$ cat src/rtl/lock_pkg.sv
// Shared constants and types for the digital lock: digit geometry, BCD limit, code type.
package lock_pkg;
  localparam int NUM_DIGITS = 4;
  localparam int DIGIT_W    = 4;
  localparam int BCD_MAX    = 9;

  typedef logic [NUM_DIGITS*DIGIT_W-1:0] code_t;

  localparam code_t DEFAULT_CODE = 16'h1234;
endpackage

$ cat src/rtl/code_entry_buffer_if.sv
// Keypad/control-FSM side bus of the code entry buffer.
// master = keypad + control FSM, slave = code_entry_buffer.
interface code_entry_buffer_if #(
  parameter int NUM_DIGITS = lock_pkg::NUM_DIGITS,
  parameter int DIGIT_W    = lock_pkg::DIGIT_W
);
  localparam int CNT_W = $clog2(NUM_DIGITS + 1);

  logic               key_valid;
  logic [DIGIT_W-1:0] key_digit;
  logic               ready_for_input;
  logic               attempt_done;
  logic               clear;
  logic               prog_req;
  logic               prog_allow;
  logic               full;
  logic               match;
  logic [CNT_W-1:0]   digit_count;
  logic               key_err;
  logic               prog_ack;

  modport master (
    output key_valid, key_digit, ready_for_input, attempt_done, clear, prog_req, prog_allow,
    input  full, match, digit_count, key_err, prog_ack
  );

  modport slave (
    input  key_valid, key_digit, ready_for_input, attempt_done, clear, prog_req, prog_allow,
    output full, match, digit_count, key_err, prog_ack
  );
endinterface

$ cat src/rtl/key_edge_sync.sv
// Two-flop synchroniser for an asynchronous level, plus a one-clock rising-edge pulse.
module key_edge_sync (
  input  logic clk,
  input  logic rst_n,
  input  logic async_in,
  output logic pulse
);
  // sr[1:0] synchronise, sr[2] holds the previous synchronised level
  logic [2:0] sr;

  always_ff @(posedge clk or negedge rst_n) begin
    if (!rst_n) sr <= '0;
    else        sr <= {sr[1:0], async_in};
  end

  assign pulse = sr[1] & ~sr[2];
endmodule

$ cat src/rtl/code_entry_buffer.sv
// Keypad digit collector: accumulates BCD digits, flags full/match for the lock FSM.
// Optional code programming is enabled by defining CODE_PROG_EN.
module code_entry_buffer #(
  parameter int NUM_DIGITS = lock_pkg::NUM_DIGITS,
  parameter int DIGIT_W    = lock_pkg::DIGIT_W,
  parameter logic [NUM_DIGITS*DIGIT_W-1:0] DEFAULT_CODE = lock_pkg::DEFAULT_CODE
) (
  input logic                clk,
  input logic                rst_n,
  code_entry_buffer_if.slave bus
);
  import lock_pkg::*;

  localparam int CODE_W = NUM_DIGITS * DIGIT_W;
  localparam int CNT_W  = $clog2(NUM_DIGITS + 1);
  localparam logic [CNT_W-1:0] CNT_MAX = CNT_W'(NUM_DIGITS);

  typedef logic [CODE_W-1:0] buf_t;

  buf_t             buffer, buffer_nx, code_reg;
  logic [CNT_W-1:0] count, count_nx;
  logic             full_q, match_q, err_q;
  logic             full_nx, match_nx, err_nx;
  logic             key_stb, digit_ok, prog_take;

  key_edge_sync u_key_sync (
    .clk      (clk),
    .rst_n    (rst_n),
    .async_in (bus.key_valid),
    .pulse    (key_stb)
  );

  assign digit_ok = int'(bus.key_digit) <= BCD_MAX;

`ifdef CODE_PROG_EN
  buf_t code_nx;
  logic ack_q;

  always_ff @(posedge clk or negedge rst_n) begin
    if (!rst_n) begin
      code_reg <= DEFAULT_CODE;
      ack_q    <= 1'b0;
    end else begin
      code_reg <= code_nx;
      ack_q    <= prog_take;
    end
  end

  assign bus.prog_ack = ack_q;
`else
  logic unused_prog;
  assign unused_prog  = bus.prog_req ^ bus.prog_allow;
  assign code_reg     = DEFAULT_CODE;
  assign bus.prog_ack = 1'b0;
`endif

  // Priority: clear/attempt_done, then programming, then the key strobe.
  always_comb begin
    buffer_nx = buffer;
    count_nx  = count;
    err_nx    = 1'b0;
    prog_take = 1'b0;
`ifdef CODE_PROG_EN
    code_nx   = code_reg;
`endif
    if (bus.clear || bus.attempt_done) begin
      buffer_nx = '0;
      count_nx  = '0;
    end else begin
`ifdef CODE_PROG_EN
      if (bus.prog_req) begin
        if (bus.prog_allow && full_q) begin
          prog_take = 1'b1;
          code_nx   = buffer;
          buffer_nx = '0;
          count_nx  = '0;
        end else begin
          err_nx = 1'b1;
        end
      end
`endif
      if (key_stb && !prog_take) begin
        if (bus.ready_for_input && !full_q && digit_ok) begin
          buffer_nx = (buffer << DIGIT_W) | CODE_W'(bus.key_digit);
          count_nx  = count + CNT_W'(1);
        end else begin
          err_nx = 1'b1;
        end
      end
    end
  end

  // Qualifiers come from next state so they move on the same edge as the digit write.
  assign full_nx  = (count_nx == CNT_MAX);
  assign match_nx = full_nx && (buffer_nx == code_reg);

  always_ff @(posedge clk or negedge rst_n) begin
    if (!rst_n) begin
      buffer  <= '0;
      count   <= '0;
      full_q  <= 1'b0;
      match_q <= 1'b0;
      err_q   <= 1'b0;
    end else begin
      buffer  <= buffer_nx;
      count   <= count_nx;
      full_q  <= full_nx;
      match_q <= match_nx;
      err_q   <= err_nx;
    end
  end

  assign bus.full        = full_q;
  assign bus.match       = match_q;
  assign bus.digit_count = count;
  assign bus.key_err     = err_q;
endmodule

$ cat src/flat_wrapper.sv
// flat-port wrapper written by rule: the top's interface ports become plain ports
module code_entry_buffer_flat import lock_pkg::*;
#(
  parameter int NUM_DIGITS = lock_pkg::NUM_DIGITS,
  parameter int DIGIT_W    = lock_pkg::DIGIT_W,
  parameter logic [NUM_DIGITS*DIGIT_W-1:0] DEFAULT_CODE = lock_pkg::DEFAULT_CODE
)
  (clk, rst_n, bus_key_valid, bus_key_digit, bus_ready_for_input, bus_attempt_done, bus_clear, bus_prog_req, bus_prog_allow, bus_full, bus_match, bus_digit_count, bus_key_err, bus_prog_ack);
  code_entry_buffer_if #(.NUM_DIGITS(NUM_DIGITS), .DIGIT_W(DIGIT_W)) bus_i ();
  input logic clk;
  input logic rst_n;
  input wire logic [$bits(bus_i.key_valid)-1:0] bus_key_valid;
  input wire logic [$bits(bus_i.key_digit)-1:0] bus_key_digit;
  input wire logic [$bits(bus_i.ready_for_input)-1:0] bus_ready_for_input;
  input wire logic [$bits(bus_i.attempt_done)-1:0] bus_attempt_done;
  input wire logic [$bits(bus_i.clear)-1:0] bus_clear;
  input wire logic [$bits(bus_i.prog_req)-1:0] bus_prog_req;
  input wire logic [$bits(bus_i.prog_allow)-1:0] bus_prog_allow;
  output wire logic [$bits(bus_i.full)-1:0] bus_full;
  output wire logic [$bits(bus_i.match)-1:0] bus_match;
  output wire logic [$bits(bus_i.digit_count)-1:0] bus_digit_count;
  output wire logic [$bits(bus_i.key_err)-1:0] bus_key_err;
  output wire logic [$bits(bus_i.prog_ack)-1:0] bus_prog_ack;
  assign bus_i.key_valid = bus_key_valid;
  assign bus_i.key_digit = bus_key_digit;
  assign bus_i.ready_for_input = bus_ready_for_input;
  assign bus_i.attempt_done = bus_attempt_done;
  assign bus_i.clear = bus_clear;
  assign bus_i.prog_req = bus_prog_req;
  assign bus_i.prog_allow = bus_prog_allow;
  assign bus_full = bus_i.full;
  assign bus_match = bus_i.match;
  assign bus_digit_count = bus_i.digit_count;
  assign bus_key_err = bus_i.key_err;
  assign bus_prog_ack = bus_i.prog_ack;
  code_entry_buffer #(.NUM_DIGITS(NUM_DIGITS), .DIGIT_W(DIGIT_W), .DEFAULT_CODE(DEFAULT_CODE)) u_core (.clk(clk), .rst_n(rst_n), .bus(bus_i));
endmodule
$ cat config.mk
export PLATFORM = ihp-sg13g2
export DESIGN_NAME = code_entry_buffer_flat
export DESIGN_NICKNAME = d
export VERILOG_FILES = /design/src/rtl/lock_pkg.sv /design/src/rtl/code_entry_buffer_if.sv /design/src/rtl/key_edge_sync.sv /design/src/rtl/code_entry_buffer.sv /design/src/flat_wrapper.sv
export SDC_FILE = /design/constraint.sdc
export NUM_CORES = 1
export LEC_CHECK = 0
export CORE_ASPECT_RATIO = 1.5
export CORE_MARGIN = 20
export CORE_UTILIZATION = 25
export DETAILED_ROUTE_END_ITERATION = 8
export DONT_BUFFER_PORTS = 1
export PLACE_DENSITY_LB_ADDON = 0.25
export SLEW_MARGIN = 20
export SYNTH_ARGS = -nofsm -noshare
export SYNTH_HDL_FRONTEND = slang
export SYNTH_SLANG_ARGS = --single-unit
$ cat constraint.sdc
create_clock -name clk -period 2.22 [get_ports clk]
set_input_delay 0.111 -clock clk [delete_from_list [all_inputs] [get_ports clk]]
set_output_delay 0.111 -clock clk [all_outputs]
set_load 0.05 [all_outputs]
==> impl_metrics.tcl, run 1 <==
set metrics [dict create \
    syn_inst 119 \
    cp-start-kind "flip-flop" \
    worstSetupPathType "reg2reg" \
    placed_area_um2 2009 \
    max-vdd-ir-drop_mv 3.198 \
    tap-cell-count 0 \
    drcViolationCount 0 \
    fmax_mhz 698.0 \
    ys_types 23 \
    wl_metal2_mm 2.037 \
    drv_cap 0 \
    rsz0062_at_grt "no" \
    post_cts_resized 0 \
    period_share_pct 64.53 \
    ys.flop_type "dfrbpq_1" \
    insertedDiodeCount 0 \
    p_leak_uw 0.3508 \
    cts_hold_buf 1 \
    combinationalPowerShare_pct 2.1 \
    switching_share_pct 13.88 \
    path_max_fanout 8 \
    fin_nets 138 \
    hold_class "in2async" \
    grt.total_usage_pct 3.041 \
    ys_ff_latch 25 \
    boundaryPins 19 \
    fp-row-count 28 \
    r2r-start "u_core.bus.full$_DFF_PN0_" \
    critical_path.endpoint_type "flip-flop" \
    dieArea_um2 17050 \
    avgSynthCellArea_um2 17.02 \
    first_global_vias 838 \
    critical_path_arrival_ns 1.50 \
    rr_worst_depth 7 \
    io_buffers 0 \
    die_y_um 150.2 \
    cts.sinks 25 \
    cts_setup_buffers 0 \
    antenna_found_initial 0 \
    ant_nets 0 \
    ys_warn_count 1 \
    synthToLayoutAreaGrowth_pct 4.391 \
    drv_fanout 0 \
    cts_buffers 5 \
    wl_metal3_mm 1.311 \
    dr_total_vias 814 \
    fill_cells 554 \
    cp.required_ns 2.29 \
    wl_per_cell_um 26.69 \
    final_layout_size_suffix_gt1_share_pct 5.512 \
    p_int_uw 701.9 \
    hpwl_mm 2.532 \
    tns_ns 0 \
    p_per_area_nw_per_um2 385.8 \
    hold_viol_final 0 \
    yosysSeqAreaShare_pct 60.48 \
    cts_max_level 2 \
    synthesis.nets 131 \
    pwr-share-clk_pct 22.9 \
    r2r_end "u_core.buffer[14]$_DFF_PN0_" \
    maxSlewHeadroom_pct 88.13 \
    drt_iter0_drc 48 \
    syn_area_um2 2025 \
    final_util_pct 27.37 \
    crit_start "u_core.bus.full$_DFF_PN0_" \
    cts_tree "built" \
    clock_skew_ns 0.002643 \
    cts_root_buf "buf_4" \
    overflow 0 \
    status "finished clean" \
    p_sw_uw 113.2 \
    setup_viol 0 \
    gp_congestion 0.4820 \
    clk_pin_slew_ns 0.05 \
    slew_viol_final 0 \
    design_area_um2 2114 \
    insertion_delay_ns 0.19 \
    worst_slack_ns 0.7874 \
    wl_metal4_um 41 \
    finalWirelength_mm 3.390 \
    grt_max_degree 26 \
    die-width_um 113.5 \
    fp.coreArea_um2 7722 \
    period_minus_slack_ns 1.433 \
    cts_buffer_depth 2 \
    grt_pass1_wl_mm 5.364 \
    tightest_slew_ns 0.2977 \
    place_ws_ns 0.7976 \
    first_pass_iters 4 \
    vias_per_cell 6.409 \
    start_util_pct 26.22 \
    rrSetupSlack_ns 0.79 \
    seqPwrFrac_pct 75.0 \
]
==> registers in the layout, indices dropped and copies added (netlist names) <==
name and cells:
u_core.u_key_sync.sr 3, u_core.bus.match 1, u_core.bus.full 1, u_core.bus.key_err 1, u_core.bus.digit_count 3, u_core.buffer 16
==> layout make-up <==
class	count	area, µm²	share of cell area, %
clock buffers	5	72.58	3.433
repair buffers	8	67.13	3.176
multi-input cells	80	698.5	33.05
tie cells	1	7.258	0.3433
inverters	5	27.22	1.288
flip-flops and latches	25	1225	57.94
clock inverters	3	16.33	0.7725
==> metrics by stage <==
stage | total power (µW) | cells | hold slack, ns
after CTS | 820.9 | 127 | 0.01668
final | 815.4 | 127 | 0.01213
after floorplan | 633.3 | 119 | 0.1432
after global placement | 636.3 | 118 | 0.1436
after detailed placement | 636.2 | 118 | 0.1436
after global routing | 835.1 | 127 | 0.01084
==> critical path: stages (launching register included) <==
cell      delay [ns]
dfrbpq_1        0.30
nor2b_1         0.15
and3_2          0.21
buf_1           0.14
buf_1           0.17
buf_1           0.19
nand2_1         0.08
a21oi_1         0.07
==> metal layers <==
metal	up-vias	track usage [%]	part of all wire, %
Metal2	371	8.696	60
Metal5	-	0	0
Metal3	16	4.060	39
Metal1	427	-	-
Metal4	0	0	1.2
==> power by group through the flow <==
stage	registers, µW	clock network, µW	logic [µW]
6_report	612	187	17.1
5_1_grt	611	205	19.1
4_1_cts	611	192	17.2
3_5_place_dp	620	0	16.1
3_3_place_gp	620	0	16.2
2_1_floorplan	620	0	13.5
==> logic make-up (layout without fill, tap and decap cells) <==
group                     after synthesis  after routing  synth area share [%]
buffers and inverters                  13             21                 4.659
DFF                                    25             25                 60.48
and+or+nand+nor                        54             54                 22.04
AOI/OAI and AO/OA                      24             24                 11.02
other                                   1              1                0.3584
xor gates and xnor gates                2              2                 1.434
==> cell usage in the layout (no fill, tap or decap), drive strengths merged, types with 2 or more instances in the layout <==
cell,synthesis,final
nor4,3,3
inv,5,8
buf,8,12
o21ai,4,4
dfrbpq,25,25
nand2,34,34
xnor2,2,2
a21oi,20,20
nor2b,2,2
nor2,4,4
nand4,3,3
==> cells in the mapped netlist, drive strengths merged (2+ instances only) <==
| cell type | number | area share [%] |
|---|---|---|
| dfrbpq | 25 | 60 |
| xnor2 | 2 | 1.4 |
| nand4 | 3 | 1.6 |
| a21oi | 20 | 9.2 |
| o21ai | 4 | 1.8 |
| nor4 | 3 | 1.6 |
| inv | 5 | 1.3 |
| nor2b | 2 | 0.90 |
| buf | 8 | 3.3 |
| nand2 | 34 | 12 |
| nor2 | 4 | 1.4 |
==> worst max path at each step <==
| stage | endpoint | slack (ns) |
|---|---|---|
| 2_1_floorplan | u_core.bus.match$_DFF_PN0_ | 1.15 |
| 3_3_place_gp | u_core.buffer[10]$_DFF_PN0_ | 0.79 |
| 3_5_place_dp | u_core.buffer[1]$_DFF_PN0_ | 0.80 |
| 4_1_cts | u_core.buffer[1]$_DFF_PN0_ | 0.78 |
| 5_1_grt | u_core.buffer[2]$_DFF_PN0_ | 0.68 |
| 6_report | u_core.buffer[14]$_DFF_PN0_ | 0.79 |
Power figures use the tool's default switching activity.
==> run 2, diff against run 1 <==
==> constraint.sdc (replaced) <==
create_clock -name clk -period 1.2 [get_ports clk]
set_input_delay 0.06 -clock clk [delete_from_list [all_inputs] [get_ports clk]]
set_output_delay 0.06 -clock clk [all_outputs]
set_load 0.05 [all_outputs]
==> run 2 against run 1 <==
  * Critical path depth down 2
  * Setup slack worse by 0.68 ns
  * Global-route usage up 0.14 points
  * Sequential share of layout area down 4.3 points
  * Cell area up 8.0%
  * Sequential cell count unchanged
  * Cell count up 13%
  * Critical path type unchanged
==> impl_metrics.tcl, run 2 (synthesized netlist as in run 1, its figures left out) <==
set metrics [dict create \
    vias_per_cell 6.056 \
    multi_input_area_um2 698.5 \
    period_share_pct 91.13 \
    cts_max_level 2 \
    tap-cell-count 0 \
    first_global_vias 905 \
    die_y_um 150.2 \
    antenna_found_initial 0 \
    setup_viol 0 \
    grt_max_degree 26 \
    fill_cells 545 \
    worstHoldStart "bus_key_digit[3]" \
    fp-row-count 28 \
    wl_metal2_mm 2.218 \
    period_minus_slack_ns 1.094 \
    hold_viol_final 0 \
    path_max_fanout 7 \
    start_util_pct 26.22 \
    cts_buffers 5 \
    cts.sinks 25 \
    cpPeakStageDelay_ns 0.22 \
    cts_hold_buf 6 \
    die-width_um 113.5 \
    r2r_end "u_core.bus.match$_DFF_PN0_" \
    cts_root_buf "buf_4" \
    cp.required_ns 1.28 \
    worstSetupPathType "reg2reg" \
    maxSlewHeadroom_pct 89.41 \
    dp.cells 125 \
    slew_viol_final 0 \
    boundaryPins 19 \
    cts_tree "built" \
    overflow 0 \
    cp-start-kind "flip-flop" \
    max-vdd-ir-drop_mv 3.996 \
    post_cts_resized 0 \
    final_util_pct 29.56 \
    final_cell_mix "nand2_1 (34), dfrbpq_1 (25), a21oi_1 (19), buf_1 (19), inv_1 (8)" \
    gp_congestion 0.4753 \
    fin_nets 155 \
    critical_path_arrival_ns 1.17 \
    tightest_slew_ns 0.2654 \
    first_pass_iters 4 \
    cts_setup_buffers 0 \
    fin_cells 144 \
    min_path_cells 2 \
    hold_end "u_core.bus.key_err$_DFF_PN0_" \
    fmax_mhz 914.5 \
    final_layout_size_suffix_gt1_share_pct 4.861 \
    largest_reg_flops 16 \
    wl_per_cell_um 25.34 \
    dr_total_vias 872 \
    rrSetupSlack_ns 0.11 \
    drcViolationCount 0 \
    clock_skew_ns 0.001807 \
    clk_pin_slew_ns 0.05 \
    timing.hold.ws_ns 0.03293 \
    synthToLayoutAreaGrowth_pct 12.72 \
    rsz0062_at_grt "no" \
    insertedDiodeCount 0 \
    wl_metal3_mm 1.407 \
    drv_fanout 0 \
    mostFrequentLayoutCell "nand2_1" \
    finalWirelength_mm 3.649 \
    grt_pass1_wl_mm 5.659 \
    top_register "u_core.buffer" \
    cts_buffer_depth 2 \
    wl_metal4_um 23 \
    ant_nets 0 \
    fp.coreArea_um2 7722 \
    crit_slowest_cell "and3_2" \
    r2r-start "u_core.u_key_sync.sr[1]$_DFF_PN0_" \
    grt.total_usage_pct 3.177 \
    hold_class "in2reg" \
    rr_worst_depth 5 \
    dieArea_um2 17050 \
    io_buffers 0 \
    hpwl_mm 2.664 \
    p_leak_uw 0.3427 \
    insertion_delay_ns 0.19 \
    ff_latch_area_um2 1225 \
    p_per_area_nw_per_um2 670.3 \
    critical_path.endpoint_type "flip-flop" \
    drv_cap 0 \
    crit_chain "nor2b_1 -> and3_2 -> nand4_1 -> a21oi_2 -> and4_1" \
    tns_ns 0 \
    drt_iter0_drc 56 \
    status "finished clean" \
]
-- run 2: cell count changes in the layout (fill, tap and decap cells not counted), sizes merged --
cell,before,now
buf,12,24
dlygate4sd3,1,6
-- run 2: power breakdown --
part	internal, µW	total [µW]	switching, µW
clock network	161	341	179
registers	1130	1130	2.99
logic	22.1	59.3	37.2
-- run 2: layout make-up --
cell class                      instances  share of cell area [%]
Timing Repair Buffer                   25                   10.33
Tie cell                                1                  0.3180
Clock inverter                          3                  0.7154
Clock buffer                            5                   3.180
Sequential cell                        25                   53.66
Inverter                                5                   1.192
Multi-Input combinational cell         80                   30.60
-- run 2: worst max path at each step --
stage,startpoint,to,slack [ns],depth (start not counted)
2_1_floorplan,u_core.bus.full$_DFF_PN0_,u_core.bus.match$_DFF_PN0_,0.13,5
3_3_place_gp,u_core.u_key_sync.sr[1]$_DFF_PN0_,u_core.bus.match$_DFF_PN0_,0.16,5
3_5_place_dp,u_core.u_key_sync.sr[1]$_DFF_PN0_,u_core.bus.match$_DFF_PN0_,0.11,5
4_1_cts,u_core.u_key_sync.sr[1]$_DFF_PN0_,u_core.bus.match$_DFF_PN0_,0.1,5
5_1_grt,u_core.u_key_sync.sr[1]$_DFF_PN0_,u_core.bus.match$_DFF_PN0_,0.03,5
6_report,u_core.u_key_sync.sr[1]$_DFF_PN0_,u_core.bus.match$_DFF_PN0_,0.11,5
-- run 2: stage by stage --
step | cell area (µm²) | power [µW] | worst slack [ns]
2_1_floorplan | 2025 | 1172 | 0.1328
3_3_place_gp | 2059 | 1178 | 0.1564
3_5_place_dp | 2059 | 1179 | 0.1135
4_1_cts | 2246 | 1539 | 0.09583
5_1_grt | 2283 | 1578 | 0.02890
6_report | 2283 | 1530 | 0.1065
-- run 2: worst max-delay path: cells and delay by family, from the launching register on --
kind	cells	cell delay, ns
AND/OR/NAND/NOR	4	0.70
flip-flops	1	0.18
AO/OA/AOI/OAI	1	0.09
-- run 2: per-layer routing --
metal | vias up | part of all wire, % | global-route usage, %
Metal1 | 462 | - | -
Metal2 | 404 | 61 | 8.953
Metal3 | 6 | 39 | 4.340
Metal4 | 0 | 0.63 | 0
Metal5 | - | 0 | 0
==> run 3, diff against run 2 <==
--- a/config.mk
+++ b/config.mk
@@ -5,7 +5,7 @@
 export SDC_FILE = /design/constraint.sdc
 export NUM_CORES = 1
 export LEC_CHECK = 0
-export CORE_ASPECT_RATIO = 1.5
+export ABC_AREA = 1
 export CORE_MARGIN = 20
 export CORE_UTILIZATION = 25
 export DETAILED_ROUTE_END_ITERATION = 8
==> run 3 against run 2 <==
  * Cell count rose by 22%
  * Register-to-register slack got worse by 0.10 ns
  * Largest cell class unchanged
  * Critical path type unchanged
  * Sequential power barely moved
  * Sequential share of layout area fell by 4.2 points
  * Hold slack improved by 0.0061 ns
  * Setup slack got worse by 0.10 ns
  * Highest routed layer unchanged
  * Utilization fell by 0.22 points
==> impl_metrics.tcl, run 3 <==
set metrics [dict create \
    status "finished clean" \
    ys_types 22 \
    top_register "u_core.buffer" \
    synthesis.nets 158 \
    yosysSeqAreaShare_pct 56.16 \
    cp.required_ns 1.27 \
    clk_pin_slew_ns 0.05 \
    power_uw 1571 \
    grt_max_degree 26 \
    fill_cells 587 \
    syn_inst 146 \
    period_minus_slack_ns 1.194 \
    cts_buffer_depth 2 \
    grt_pass1_wl_mm 6.127 \
    start_util_pct 25.82 \
    synth_top_area_share_pct 56.16 \
    cts_buffers 5 \
    gp_congestion 0.4901 \
    drcViolationCount 0 \
    clock_skew_ns 0.002199 \
    wl_metal4_um 56 \
    insertedDiodeCount 0 \
    synth_area_leaders "dfrbpq_1 (56%), nand2_1 (11%), nand3_1 (6.7%), inv_1 (6.5%), nor2_1 (4.3%)" \
    drv_fanout 0 \
    tap-cell-count 0 \
    insertion_delay_ns 0.20 \
    final_cell_mix "nand2_1 (32), inv_1 (29), dfrbpq_1 (24)" \
    grt.total_usage_pct 3.199 \
    die_y_um 133.4 \
    finalWirelength_mm 3.761 \
    cp-start-kind "flip-flop" \
    critical_path.endpoint_type "flip-flop" \
    dr_total_vias 908 \
    maxSlewHeadroom_pct 89.83 \
    hold_viol_final 0 \
    max-vdd-ir-drop_mv 3.291 \
    ys.flop_type "dfrbpq_1" \
    wl_metal2_mm 2.028 \
    worstHoldStart "bus_key_digit[0]" \
    fin_nets 186 \
    rsz0062_at_grt "yes" \
    r2r-start "u_core.bus.full$_DFF_PN0_" \
    cts.sinks 25 \
    drv_cap 0 \
    slew_viol_final 0 \
    mostFrequentLayoutCell "nand2_1" \
    p_leak_uw 0.3788 \
    yosysMostFrequentCell "nand2_1" \
    timing.hold.ws_ns 0.03899 \
    antenna_found_initial 0 \
    worstSetupPathType "reg2reg" \
    first_pass_iters 4 \
    cts_tree "built" \
    wl_metal3_mm 1.676 \
    largest_reg_flops 16 \
    cts_root_buf "buf_4" \
    ant_nets 0 \
    cts_max_level 2 \
    wl_per_cell_um 21.49 \
    fin_cells 175 \
    syn_area_um2 2181 \
    ys_ff_latch 25 \
    overflow 0 \
    die-width_um 133.4 \
    boundaryPins 19 \
    yosys-top-cells-count "nand2_1 (34), inv_1 (26), dfrbpq_1 (25)" \
    setup_viol 0 \
    fp-row-count 24 \
    critical_path_arrival_ns 1.27 \
    dieArea_um2 17800 \
    final_util_pct 29.34 \
    avgSynthCellArea_um2 14.94 \
    io_buffers 0 \
    fmax_mhz 837.3 \
    dp.cells 160 \
    first_global_vias 999 \
    hpwl_mm 2.760 \
    tightest_slew_ns 0.2549 \
    fp.coreArea_um2 8448 \
    crit_start "u_core.bus.full$_DFF_PN0_" \
    final_layout_size_suffix_gt1_share_pct 16.00 \
    hold_class "in2reg" \
    synth_top_cell_by_area "dfrbpq_1" \
    period_share_pct 99.52 \
    vias_per_cell 5.189 \
    path_max_fanout 8 \
    synthToLayoutAreaGrowth_pct 13.64 \
    drt_iter0_drc 32 \
    p_per_area_nw_per_um2 634.0 \
    ys_warn_count 1 \
]
-- run 3: through the flow --
stage	cell area, µm²	setup TNS [ns]	worst slack, ns
3_3_place_gp	2290	-0.0006168	-0.0006168
3_5_place_dp	2290	-0.05908	-0.05908
6_report	2478	0	0.005732
2_1_floorplan	2183	0	0.002793
4_1_cts	2426	0	0.004105
5_1_grt	2478	-0.06270	-0.06270
-- run 3: cells by family after synthesis --
logic type,share of synthesized area [%]
flip-flops,56.16
AND/OR/NAND/NOR,32.86
buffers and inverters,8.985
AO/OA/AOI/OAI,1.664
other,0.3328
-- run 3: worst paths after layout --
path | endpoint | slack (ns) | depth (start not counted)
setup / recovery | u_core.bus.match$_DFF_PN0_ | 0.006 | 11
hold / removal | u_core.buffer[0]$_DFF_PN0_ | 0.04 | 3
setup reg to reg | u_core.bus.match$_DFF_PN0_ | 0.006 | 11
hold reg to reg | u_core.u_key_sync.sr[1]$_DFF_PN0_ | 0.20 | 0
max in group asynchronous | u_core.buffer[1]$_DFF_PN0_ | 0.37 | 3
min in group asynchronous | u_core.buffer[13]$_DFF_PN0_ | 0.52 | 2
-- run 3: routing by layer --
layer | part of all wire [%] | global-route usage, % | up-vias
Metal3 | 45 | 4.910 | 7
Metal2 | 54 | 8.333 | 383
Metal4 | 1.5 | 0 | 0
Metal1 | - | - | 518
Metal5 | 0 | 0 | -
-- run 3: worst max-delay path, cell delays in order (launching register included) --
cell and delay, ns:
dfrbpq_2 0.20, nor2_2 0.07, inv_1 0.04, nor3_2 0.12
buf_2 0.13, buf_8 0.09, nand2_1 0.06, a21oi_2 0.08
nand2_1 0.08, nor2_2 0.07, nand2_2 0.07, nor3_2 0.07
-- run 3: area by class of cell --
| type | instances | area [µm²] | share of cell area [%] |
|---|---|---|---|
| inverter | 27 | 148.8 | 6.003 |
| sequential | 25 | 1227 | 49.49 |
| multi-input combinational | 89 | 780.2 | 31.48 |
| timing repair buffer | 25 | 226.8 | 9.151 |
| clock buffer | 5 | 72.58 | 2.928 |
| clock inverter | 3 | 16.33 | 0.6589 |
| tie | 1 | 7.258 | 0.2928 |
-- run 3: what timing repair did --
| action | in CTS | in global routing |
|---|---|---|
| resized for setup | 2 | 6 |
| setup buffers | 1 | 0 |
| hold buffers | 2 | 0 |
| endpoints found under the setup margin | 2 | 2 |
| hold endpoints to repair | 26 | 0 |
| pin swaps | 1 | 3 |
-- run 3: report_power, final --
group / switching (µW) / total, µW / internal [µW]
Clock: 190 / 353 / 162
Combinational: 51.1 / 80.8 / 29.7
Sequential: 4.21 / 1140 / 1130
